File: src/rtl/l1a_pkg.sv
// Shared widths and queue depth for the L1A window generator and its channels.
package l1a_pkg;

    localparam int CNT_W_DEF  = 12;
    localparam int OFS_W_DEF  = 4;
    localparam int BEST_W_DEF = 4;
    localparam int RAW_W_DEF  = 5;
    localparam int QDEPTH_DEF = 4;

    // Width needed to hold a pending count in the range 0..qdepth.
    function automatic int pend_width(input int qdepth);
        return (qdepth < 1) ? 1 : $clog2(qdepth + 1);
    endfunction

endpackage

File: src/rtl/l1a_window_gen_if.sv
// Trigger inputs, gating flags and readout-window outputs of l1a_window_gen.
interface l1a_window_gen_if
    import l1a_pkg::*;
#(
    parameter int CNT_W  = CNT_W_DEF,
    parameter int OFS_W  = OFS_W_DEF,
    parameter int BEST_W = BEST_W_DEF,
    parameter int RAW_W  = RAW_W_DEF
);
    logic              l1a_in;
    logic              valor;
    logic              send_empty;
    logic              track;
    logic              l1a_int_en;
    logic              l1a_fifo_full;
    logic              best_full;
    logic              raw_full;
    logic              raw_we_en;
    logic [BEST_W-1:0] best_wnd;
    logic [RAW_W-1:0]  raw_wnd;
    logic [OFS_W-1:0]  l1a_offset;
    logic              l1a_outp;
    logic              best_we;
    logic              raw_we;
    logic              busy;
    logic [CNT_W-1:0]  l1a_in_count;
    logic [CNT_W-1:0]  l1a_acc_count;

    modport master (
        output l1a_in, valor, send_empty, track, l1a_int_en,
               l1a_fifo_full, best_full, raw_full, raw_we_en,
               best_wnd, raw_wnd, l1a_offset,
        input  l1a_outp, best_we, raw_we, busy, l1a_in_count, l1a_acc_count
    );

    modport slave (
        input  l1a_in, valor, send_empty, track, l1a_int_en,
               l1a_fifo_full, best_full, raw_full, raw_we_en,
               best_wnd, raw_wnd, l1a_offset,
        output l1a_outp, best_we, raw_we, busy, l1a_in_count, l1a_acc_count
    );

endinterface

File: src/rtl/l1a_wnd_chan.sv
// One readout write-enable window engine: runs a window of latched length per
// request and queues requests that arrive while a window is open.
module l1a_wnd_chan
    import l1a_pkg::*;
#(
    parameter int LEN_W  = 4,
    parameter int QDEPTH = 4
) (
    input  logic             clk,
    input  logic             reset,
    input  logic             req,
    input  logic [LEN_W-1:0] wnd,
    output logic             we,
    output logic             pend_full
);

    localparam int PEND_W = pend_width(QDEPTH);
    localparam logic [LEN_W-1:0]  LEN_ONE   = LEN_W'(1);
    localparam logic [LEN_W-1:0]  LEN_ZERO  = LEN_W'(0);
    localparam logic [PEND_W-1:0] PEND_ONE  = PEND_W'(1);
    localparam logic [PEND_W-1:0] PEND_ZERO = PEND_W'(0);
    localparam logic [PEND_W-1:0] PEND_MAX  = PEND_W'(QDEPTH);

    logic              we_q, we_d;
    logic [LEN_W-1:0]  cnt_q, cnt_d;
    logic [LEN_W-1:0]  len_q, len_d;
    logic [PEND_W-1:0] pend_q, pend_d;

    logic              last_s;
    logic              pend_nz_s;
    logic              start_s;
    logic [LEN_W-1:0]  eff_len_s;

    assign eff_len_s = (wnd == LEN_ZERO) ? LEN_ONE : wnd;
    assign last_s    = we_q & (cnt_q >= len_q);
    assign pend_nz_s = (pend_q != PEND_ZERO);
    assign start_s   = (~we_q | last_s) & (pend_nz_s | req);

    // Window and queue next-state; a start on the last cycle chains windows gaplessly.
    always_comb begin
        we_d   = we_q;
        cnt_d  = cnt_q;
        len_d  = len_q;
        pend_d = pend_q;
        if (start_s) begin
            we_d  = 1'b1;
            cnt_d = LEN_ONE;
            len_d = eff_len_s;
            if (pend_nz_s) begin
                pend_d = pend_q - PEND_ONE + PEND_W'(req);
            end else begin
                pend_d = pend_q;
            end
        end else begin
            if (we_q && !last_s) begin
                cnt_d = cnt_q + LEN_ONE;
            end else begin
                cnt_d = cnt_q;
            end
            if (last_s) begin
                we_d = 1'b0;
            end else begin
                we_d = we_q;
            end
            if (req) begin
                pend_d = pend_q + PEND_ONE;
            end else begin
                pend_d = pend_q;
            end
        end
    end

    // Channel state registers with synchronous active-low reset.
    always_ff @(posedge clk) begin
        if (!reset) begin
            we_q   <= 1'b0;
            cnt_q  <= LEN_ZERO;
            len_q  <= LEN_ZERO;
            pend_q <= PEND_ZERO;
        end else begin
            we_q   <= we_d;
            cnt_q  <= cnt_d;
            len_q  <= len_d;
            pend_q <= pend_d;
        end
    end

    // Full flag looks at next-state so the registered busy tracks pend exactly.
    assign pend_full = (pend_d == PEND_MAX);
    assign we        = we_q;

endmodule

File: src/rtl/l1a_window_gen.sv
// Accepts external (edge-detected) or internal L1A triggers, counts them, and
// drives queued best-track / raw-hit readout write-enable windows.
module l1a_window_gen
    import l1a_pkg::*;
#(
    parameter int CNT_W  = CNT_W_DEF,
    parameter int OFS_W  = OFS_W_DEF,
    parameter int BEST_W = BEST_W_DEF,
    parameter int RAW_W  = RAW_W_DEF,
    parameter int QDEPTH = QDEPTH_DEF
) (
    input  logic             clk,
    input  logic             reset,
    l1a_window_gen_if.slave  bus
);

    localparam logic [CNT_W-1:0] CNT_ONE  = CNT_W'(1);
    localparam logic [CNT_W-1:0] CNT_ZERO = CNT_W'(0);

    logic             l1ar_q, l1ar_d;
    logic             busy_q, busy_d;
    logic [CNT_W-1:0] in_cnt_q, in_cnt_d;
    logic [CNT_W-1:0] acc_cnt_q, acc_cnt_d;

    logic             edge_s;
    logic             accept_s;
    logic             acc_raw_s;
    logic             best_full_s;
    logic             raw_full_s;
    logic             best_we_s;
    logic             raw_we_s;
    logic [CNT_W-1:0] cnt_preset_s;

    assign edge_s    = bus.l1a_in & ~l1ar_q;
    assign accept_s  = reset
                     & (edge_s | (bus.track & bus.l1a_int_en))
                     & ~bus.best_full & ~bus.raw_full & ~bus.l1a_fifo_full
                     & (bus.valor | bus.send_empty)
                     & ~busy_q;
    assign acc_raw_s = accept_s & bus.raw_we_en;

    assign cnt_preset_s = CNT_W'(bus.l1a_offset) - CNT_ONE;

    l1a_wnd_chan #(
        .LEN_W  (BEST_W),
        .QDEPTH (QDEPTH)
    ) u_best_chan (
        .clk       (clk),
        .reset     (reset),
        .req       (accept_s),
        .wnd       (bus.best_wnd),
        .we        (best_we_s),
        .pend_full (best_full_s)
    );

    l1a_wnd_chan #(
        .LEN_W  (RAW_W),
        .QDEPTH (QDEPTH)
    ) u_raw_chan (
        .clk       (clk),
        .reset     (reset),
        .req       (acc_raw_s),
        .wnd       (bus.raw_wnd),
        .we        (raw_we_s),
        .pend_full (raw_full_s)
    );

    // Next-state for edge detector, busy flag and wrapping counters.
    always_comb begin
        l1ar_d    = bus.l1a_in;
        busy_d    = best_full_s | raw_full_s;
        in_cnt_d  = in_cnt_q + CNT_W'(bus.l1a_in);
        acc_cnt_d = acc_cnt_q + CNT_W'(accept_s);
    end

    // Top-level registers; the input counter is preset from the offset during reset.
    always_ff @(posedge clk) begin
        if (!reset) begin
            l1ar_q    <= 1'b0;
            busy_q    <= 1'b0;
            in_cnt_q  <= cnt_preset_s;
            acc_cnt_q <= CNT_ZERO;
        end else begin
            l1ar_q    <= l1ar_d;
            busy_q    <= busy_d;
            in_cnt_q  <= in_cnt_d;
            acc_cnt_q <= acc_cnt_d;
        end
    end

    assign bus.l1a_outp      = accept_s;
    assign bus.best_we       = best_we_s;
    assign bus.raw_we        = raw_we_s;
    assign bus.busy          = busy_q;
    assign bus.l1a_in_count  = in_cnt_q;
    assign bus.l1a_acc_count = acc_cnt_q;

endmodule
File: src/flat_wrapper.sv
// flat-port wrapper written by rule: the top's interface ports become plain ports
module l1a_window_gen_flat import l1a_pkg::*;
#(
    parameter int CNT_W  = CNT_W_DEF,
    parameter int OFS_W  = OFS_W_DEF,
    parameter int BEST_W = BEST_W_DEF,
    parameter int RAW_W  = RAW_W_DEF,
    parameter int QDEPTH = QDEPTH_DEF
)
  (clk, reset, bus_l1a_in, bus_valor, bus_send_empty, bus_track, bus_l1a_int_en, bus_l1a_fifo_full, bus_best_full, bus_raw_full, bus_raw_we_en, bus_best_wnd, bus_raw_wnd, bus_l1a_offset, bus_l1a_outp, bus_best_we, bus_raw_we, bus_busy, bus_l1a_in_count, bus_l1a_acc_count);
  l1a_window_gen_if #(.CNT_W(CNT_W), .OFS_W(OFS_W), .BEST_W(BEST_W), .RAW_W(RAW_W)) bus_i ();
  input  logic clk;
  input  logic reset;
  input wire logic [$bits(bus_i.l1a_in)-1:0] bus_l1a_in;
  input wire logic [$bits(bus_i.valor)-1:0] bus_valor;
  input wire logic [$bits(bus_i.send_empty)-1:0] bus_send_empty;
  input wire logic [$bits(bus_i.track)-1:0] bus_track;
  input wire logic [$bits(bus_i.l1a_int_en)-1:0] bus_l1a_int_en;
  input wire logic [$bits(bus_i.l1a_fifo_full)-1:0] bus_l1a_fifo_full;
  input wire logic [$bits(bus_i.best_full)-1:0] bus_best_full;
  input wire logic [$bits(bus_i.raw_full)-1:0] bus_raw_full;
  input wire logic [$bits(bus_i.raw_we_en)-1:0] bus_raw_we_en;
  input wire logic [$bits(bus_i.best_wnd)-1:0] bus_best_wnd;
  input wire logic [$bits(bus_i.raw_wnd)-1:0] bus_raw_wnd;
  input wire logic [$bits(bus_i.l1a_offset)-1:0] bus_l1a_offset;
  output wire logic [$bits(bus_i.l1a_outp)-1:0] bus_l1a_outp;
  output wire logic [$bits(bus_i.best_we)-1:0] bus_best_we;
  output wire logic [$bits(bus_i.raw_we)-1:0] bus_raw_we;
  output wire logic [$bits(bus_i.busy)-1:0] bus_busy;
  output wire logic [$bits(bus_i.l1a_in_count)-1:0] bus_l1a_in_count;
  output wire logic [$bits(bus_i.l1a_acc_count)-1:0] bus_l1a_acc_count;
  assign bus_i.l1a_in = bus_l1a_in;
  assign bus_i.valor = bus_valor;
  assign bus_i.send_empty = bus_send_empty;
  assign bus_i.track = bus_track;
  assign bus_i.l1a_int_en = bus_l1a_int_en;
  assign bus_i.l1a_fifo_full = bus_l1a_fifo_full;
  assign bus_i.best_full = bus_best_full;
  assign bus_i.raw_full = bus_raw_full;
  assign bus_i.raw_we_en = bus_raw_we_en;
  assign bus_i.best_wnd = bus_best_wnd;
  assign bus_i.raw_wnd = bus_raw_wnd;
  assign bus_i.l1a_offset = bus_l1a_offset;
  assign bus_l1a_outp = bus_i.l1a_outp;
  assign bus_best_we = bus_i.best_we;
  assign bus_raw_we = bus_i.raw_we;
  assign bus_busy = bus_i.busy;
  assign bus_l1a_in_count = bus_i.l1a_in_count;
  assign bus_l1a_acc_count = bus_i.l1a_acc_count;
  l1a_window_gen #(.CNT_W(CNT_W), .OFS_W(OFS_W), .BEST_W(BEST_W), .RAW_W(RAW_W), .QDEPTH(QDEPTH)) u_core (.clk(clk), .reset(reset), .bus(bus_i));
endmodule
File: config.mk
export PLATFORM = ihp-sg13g2
export DESIGN_NAME = l1a_window_gen_flat
export DESIGN_NICKNAME = d
export VERILOG_FILES = /design/src/rtl/l1a_pkg.sv /design/src/rtl/l1a_window_gen_if.sv /design/src/rtl/l1a_wnd_chan.sv /design/src/rtl/l1a_window_gen.sv /design/src/flat_wrapper.sv
export SDC_FILE = /design/constraint.sdc
export NUM_CORES = 1
export LEC_CHECK = 0
export BUFFER_PORTS_ARGS = -buffer_cell sg13g2_buf_4
export CAP_MARGIN = 10
export CORE_ASPECT_RATIO = 1.25
export CORE_MARGIN = 30
export CORE_UTILIZATION = 40
export CTS_CLUSTER_SIZE = 7
export DETAILED_ROUTE_END_ITERATION = 6
export PLACE_DENSITY = 0.68
export SLEW_MARGIN = 10
export SYNTH_ARGS = -nofsm -noshare
export SYNTH_HDL_FRONTEND = slang
export SYNTH_SLANG_ARGS = --single-unit
File: constraint.sdc
create_clock -name clk -period 1.34 [get_ports clk]
set_input_delay 0.335 -clock clk [delete_from_list [all_inputs] [get_ports clk]]
set_output_delay 0.335 -clock clk [all_outputs]
set_load 0.02 [all_outputs]
==> results of run 1 <==
## synth_stat cells (all sizes together), types with 5 or more instances
| master | number |
|---|---|
| inv | 19 |
| nand4 | 11 |
| buf | 15 |
| nand2b | 11 |
| nor4 | 9 |
| a21o | 14 |
| xnor2 | 14 |
| mux2 | 5 |
| a221oi | 6 |
| nor2 | 29 |
| dfrbpq | 52 |
| nand2 | 18 |
| o21ai | 22 |
| xor2 | 14 |
| nor3 | 16 |
| and2 | 7 |
| nor2b | 5 |
| and3 | 6 |
| a21oi | 28 |
| nand3 | 17 |
## timing repair
item,in CTS,in global routing
resized for setup,7,14
setup endpoints to repair,2,36
pin swaps,9,17
setup buffers,3,8
endpoints found under the hold margin,0,0
## area by class of cell
class / count / area share [%]
clock buffer: 9 / 1.83
timing repair buffer: 111 / 18.7
inverter: 19 / 1.45
tie: 52 / 5.30
multi-input combinational: 247 / 36.6
sequential: 52 / 35.8
clock inverter: 4 / 0.306
## cell families after synthesis
group | Yosys count | share of synthesized area, %
and+or+nand+nor | 142 | 24.8
AOI/OAI and AO/OA | 72 | 13.8
DFF | 52 | 47.5
buffers and inverters | 34 | 4.50
xor gates and xnor gates | 28 | 7.58
muxes | 5 | 1.69
other | 1 | 0.135
## layer usage
metal | track usage [%] | routed length (um) | up-vias | part of all wire, %
Metal2 | 13.6 | 6330 | 1189 | 57
Metal4 | 0 | 444 | 0 | 4.0
Metal1 | - | - | 1484 | -
Metal5 | 0 | 0 | - | 0
Metal3 | 6.92 | 4260 | 77 | 39
## power groups by stage
| stage | Sequential (uW) | Combinational (uW) | Clock, uW |
|---|---|---|---|
| 6_report | 2140 | 232 | 607 |
| 4_1_cts | 2140 | 220 | 634 |
| 3_3_place_gp | 2170 | 212 | 0 |
| 3_5_place_dp | 2170 | 214 | 0 |
| 2_1_floorplan | 2190 | 89.7 | 0 |
| 5_1_grt | 2140 | 256 | 684 |
## registers in the layout (all words and copies together) (netlist names), 3 cells and up
signal and cells:
u_core.bus.l1a_acc_count 12, u_core.bus.l1a_in_count 12, u_core.u_raw_chan.cnt_q 5, u_core.u_raw_chan.len_q 5
u_core.u_best_chan.cnt_q 4, u_core.u_best_chan.len_q 4, u_core.u_best_chan.pend_q 3, u_core.u_raw_chan.pend_q 3
## through the flow
stage               cell area (um^2)  total power, uW
finish                          7120             2980
global route                    7120             3080
CTS                             6950             3000
detailed placement              6740             2390
global placement                6740             2390
floorplan                       5760             2280
## worst paths after layout
path                              startpoint                            to  slack, ps  depth (start not counted)
setup reg to reg               u_core.l1ar_q  u_core.u_best_chan.pend_q[1]        -60                         11
setup / recovery               u_core.l1ar_q                  bus_l1a_outp        -60                          6
hold / removal             bus_l1a_offset[0]    u_core.bus.l1a_in_count[0]        260                          2
hold reg to reg   u_core.u_raw_chan.len_q[0]    u_core.u_raw_chan.len_q[0]        300                          2
## worst max-delay path: cells and delay by family (launching register included)
family                 cells  cell delay (ps)
AO/OA/AOI/OAI              1              150
buffers and inverters      3              320
AND/OR/NAND/NOR            2              210
flip-flops                 1              170
==> qor.yml, run 1 <==
status: "finished, violations left"
violations: "setup timing"
grt_pass1_wl_mm: 17.7
ir_drop_v: 0.00506
port_buffers: 51
drtPass1Iterations: 4
worstMarginPinSlew_ps: 283
final_nets: 516
yosys-top-cells-area: "dfrbpq_1 47%, a21oi_1 4.7%, nor2_1 3.8%, xnor2_1 3.8%, xor2_1 3.8%"
final_hold_viol_count: 0
power_density_nw_per_um2: 419
synth_top_area_share_pct: 47.5
first_iter_violations: 147
vias_per_cell: 5.57
synth_area_um2: 5360
postSynthAreaPerCell_um2: 16.1
slowest_delay_ps: 170
core_um2: 13300
antenna_found_initial: 0
route.vias.total: 2750
num_rows: 34
route.detailed.drc: 0
cts_buffers: 9
drv_cap: 0
worst_setup_path_end_kind: "primary output"
dp_slack_ps: -223
postCtsHoldBufs: 0
grt_overflow: 0
internal_power_uw: 2500
cp.required_ps: 1000
die_y_um: 189
synthesis.instances: 334
htree_levels: 3
power_switching_share_pct: 16.1
switchingPower_uw: 479
grt_pass1_vias: 2759
finalSetupTns_ps: -520
dieArea_um2: 31000
multiInputGateArea_um2: 2610
detail-route-antenna-nets: 0
synth_cell_types: 34
hold_class: "in -> reg"
grt_usage_pct: 4.96
skew_ps: 8.51
cts_tree: "done"
post_drt_wl_per_cell_um: 22.3
clock_latency_ps: 240
critPathMaxFanout: 2
start_util_pct: 40.4
area.growth.synth_to_final_pct: 32.7
period_share_pct: 105
crit_path_frequent_cell: "buf_8"
die-width_um: 164
grt_max_degree: 9
seq_area_um2: 2550
max_freq_mhz: 713
max-slew-margin-rel_pct: 88.7
synth-seq-cells: 52
worst-setup-path-type: "reg -> out"
layout-drive-gt1-share_pct: 17.6
fin_crit_ps: 1400
cts_buffer_depth: 2
drv_slew: 0
synth_flop_cell: "dfrbpq_1"
yosys.area.top_type: "dfrbpq_1"
clock-sinks: 52
leakagePower_uw: 0.419
clkTransAtPathRegs_ps: 50
pwr-share-comb_pct: 7.8
finalWeightedCongestion: 0.509
final_common_cell: "buf_4"
worst_path_max_delay_cell: "dfrbpq_1"
drv_fanout: 0
synth_seq_area_share_pct: 47.5
rsz0062_at_grt: "yes"
ctsRootBufferMaster: "buf_4"
pwr-share-seq_pct: 71.9
cp_cell_sequence: "nand2b_1, a221oi_1, buf_2, buf_8, and2_2, buf_8"
cp_data_arrival_time_ps: 1070
boundaryPins: 52
final_cell_mix: "59 x buf_4, 52 x dfrbpq_1, 52 x tiehi, 46 x buf_1, 26 x a21oi_1"
clkPwrFrac_pct: 20.3
holdWs_ps: 264
postLayoutCoreUtil_pct: 53.7
wl_mm: 11.0
final_cells: 494
setup_violations: 17
setup_ws_ps: -63.2
nFillCells: 781
n_tap_cell: 0
ys_warn_count: 1
cp-start-kind: "register"
n_antenna_cell: 0
hpwl_mm: 8.52
place_inst: 470
Note: power is estimated with default switching activity, not from simulation.
==> run 2: changes to the inputs <==
CELL_PAD_IN_SITES_DETAIL_PLACEMENT = 0   (was default)
CELL_PAD_IN_SITES_GLOBAL_PLACEMENT = 2   (was default)
CORE_UTILIZATION = 37   (was 40)
PLACE_DENSITY = 0.86   (was 0.68)
clock period = 1.61 ns   (was 1.34 ns; I/O delays follow)
==> run 2 against run 1 <==
- the flow now finishes without violations
- flip-flop and latch count is the same
- utilization shrank 5.3 points
- first-iteration DRC count shrank 41%
- critical path type is now in -> out
- highest routed layer unchanged
- largest cell class unchanged
==> qor.yml, run 2 (synthesized netlist as in run 1, its figures left out) <==
status: "complete, no violations"  # was finished, violations left
power_density_nw_per_um2: 362  # was 419 nW/um^2
switchingPower_uw: 407  # was 479 uW
fin_crit_ps: 1520
area.growth.synth_to_final_pct: 27.7  # was 32.7%
final_common_cell: "buf_4"  # unchanged
grt_max_degree: 9  # unchanged
clock_latency_ps: 250  # was 240 ps
port_buffers: 51  # unchanged
worst_setup_path_end_kind: "primary output"  # unchanged
reg2reg_slack_ps: 170  # was -60 ps
worstReg2RegEnd: "u_core.bus.busy"  # was u_core.u_best_chan.pend_q[1]
antenna_found_initial: 0  # unchanged
route.detailed.drc: 0  # unchanged
drv_cap: 0  # unchanged
max-slew-margin-rel_pct: 87.9  # was 88.7%
core_um2: 14200  # was 13300 um^2
worst-setup-path-type: "in -> out"  # was reg -> out
grt_pass1_wl_mm: 17.1  # was 17.7 mm
nFillCells: 908  # was 781
crit_end: "bus_l1a_outp"  # unchanged
pwr-share-seq_pct: 72.0  # was 71.9%
rsz0062_at_grt: "no"  # was yes
grt_pass1_vias: 2649  # was 2759
critical_path.startpoint: "bus_l1a_in"  # was u_core.l1ar_q
final_area_um2: 6850  # was 7120 um^2
power_switching_share_pct: 16.4  # was 16.1%
die-width_um: 168  # was 164 um
boundaryPins: 52  # unchanged
vias_per_cell: 5.37  # was 5.57
hold_class: "reg -> reg"  # was in -> reg
cp.required_ps: 1210  # was 1000 ps
n_tap_cell: 0  # unchanged
holdWs_ps: 298  # was 264 ps
final_cell_mix: "59 x buf_4, 52 x dfrbpq_1, 52 x tiehi, 40 x buf_1"  # was 59 x buf_4, 52 x dfrbpq_1, 52 x tiehi, 46 x buf_1, 26 x a21oi_1
cp_data_arrival_time_ps: 1120  # was 1070 ps
placed_cell_area_um2: 6610  # was 6740 um^2
rr_worst_depth: 12  # was 11
pwr-share-comb_pct: 7.0  # was 7.8%
cts_buffer_depth: 2  # unchanged
period_share_pct: 94.4
grt_usage_pct: 4.54  # was 4.96%
place_inst: 456  # was 470
drv_fanout: 0  # unchanged
drv_slew: 0  # unchanged
die_y_um: 195  # was 189 um
worstMarginPinSlew_ps: 304  # was 283 ps
final_hold_viol_count: 0  # unchanged
setup_violations: 0  # was 17
wl_mm: 10.9  # was 11.0 mm
clkTransAtPathRegs_ps: 50  # about the same
internal_power_uw: 2070  # was 2500 uW
skew_ps: 7.70  # was 8.51 ps
htree_levels: 3  # unchanged
finalWeightedCongestion: 0.505  # was 0.509
critPathMaxFanout: 7  # was 2
finalSetupTns_ps: 0  # was -520 ps
layout-drive-gt1-share_pct: 14.6  # was 17.6%
n_antenna_cell: 0  # unchanged
max_freq_mhz: 658
clkPwrFrac_pct: 21.0  # was 20.3%
num_rows: 35  # was 34
detail-route-antenna-nets: 0  # unchanged
cp-start-kind: "input pin"  # was register
ctsRootBufferMaster: "buf_4"  # unchanged
postLayoutCoreUtil_pct: 48.4  # was 53.7%
clock-sinks: 52  # unchanged
grt_overflow: 0  # unchanged
leakagePower_uw: 0.477  # was 0.419 uW
dieArea_um2: 32600  # was 31000 um^2
route.vias.total: 2572  # was 2750
ir_drop_v: 0.00363  # was 0.00506 V
post_drt_wl_per_cell_um: 22.8  # was 22.3 um
start_util_pct: 37.9  # was 40.4%
cts_tree: "done"  # unchanged
final_cells: 479  # was 494
timing.rr.start: "u_core.l1ar_q"  # unchanged
final_nets: 501  # was 516
first_iter_violations: 86  # was 147
drtPass1Iterations: 4  # unchanged
hpwl_mm: 8.72  # was 8.52 mm
cts_buffers: 9  # unchanged
## run 2: changes by cell type in the layout (fill, tap and decap cells not counted), sizes merged
| cell | change |
|---|---|
| buf | -15 |
## run 2: per-stage QoR
step           worst slack [ps]  total power, uW
2_1_floorplan               177             1890
3_3_place_gp               5.99             1980
3_5_place_dp              -11.1             1980
4_1_cts                    17.6             2500
5_1_grt                    11.7             2570
6_report                   89.9             2480
## run 2: critical path, stage by stage
cell and delay (ps):
buf_4 80, nand2b_1 60, a221oi_1 140, buf_2 150, buf_8 90, and2_2 110, buf_8 80
## run 2: power groups by stage
stage               Sequential (uW)  Clock [uW]  Combinational, uW
CTS                            1780         542                171
global route                   1780         591                192
detailed placement             1810           0                170
global placement               1810           0                169
finish                         1780         520                174
floorplan                      1820           0               72.4
## run 2: what timing repair did
| action | in CTS | in global routing |
|---|---|---|
| hold buffers | 0 | 0 |
| setup buffers | 0 | 10 |
| gates resized for setup | 0 | 2 |
| setup endpoints to repair | 0 | 1 |
## run 2: layout make-up
cell class | count | area, um^2 | share of cell area [%]
Clock inverter | 4 | 21.8 | 0.318
Inverter | 19 | 103 | 1.51
Clock buffer | 9 | 131 | 1.91
Timing Repair Buffer | 96 | 1100 | 16.1
Sequential cell | 52 | 2550 | 37.2
Multi-Input combinational cell | 247 | 2570 | 37.5
Tie cell | 52 | 377 | 5.51
## run 2: how the worst min path moves through the flow
| stage | start | endpoint | slack, ps | cells past startpoint |
|---|---|---|---|---|
| after floorplan | u_core.u_raw_chan.cnt_q[4] | u_core.u_raw_chan.cnt_q[4] | 260 | 2 |
| final | u_core.u_raw_chan.cnt_q[4] | u_core.u_raw_chan.cnt_q[4] | 300 | 2 |
| after CTS | u_core.u_best_chan.len_q[0] | u_core.u_best_chan.len_q[0] | 300 | 2 |
| after global routing | bus_raw_wnd[1] | u_core.u_raw_chan.len_q[1] | 300 | 3 |
| after global placement | u_core.u_raw_chan.cnt_q[4] | u_core.u_raw_chan.cnt_q[4] | 280 | 2 |
| after detailed placement | u_core.u_best_chan.len_q[0] | u_core.u_best_chan.len_q[0] | 290 | 2 |
## run 2: layer usage
metal | vias up | share of wire, % | track usage [%] | routed length [um]
Metal1 | 1461 | - | - | -
Metal2 | 1082 | 61 | 12.4 | 6640
Metal3 | 29 | 38 | 6.39 | 4150
Metal4 | 0 | 1.0 | 0 | 113
Metal5 | - | 0 | 0 | 0
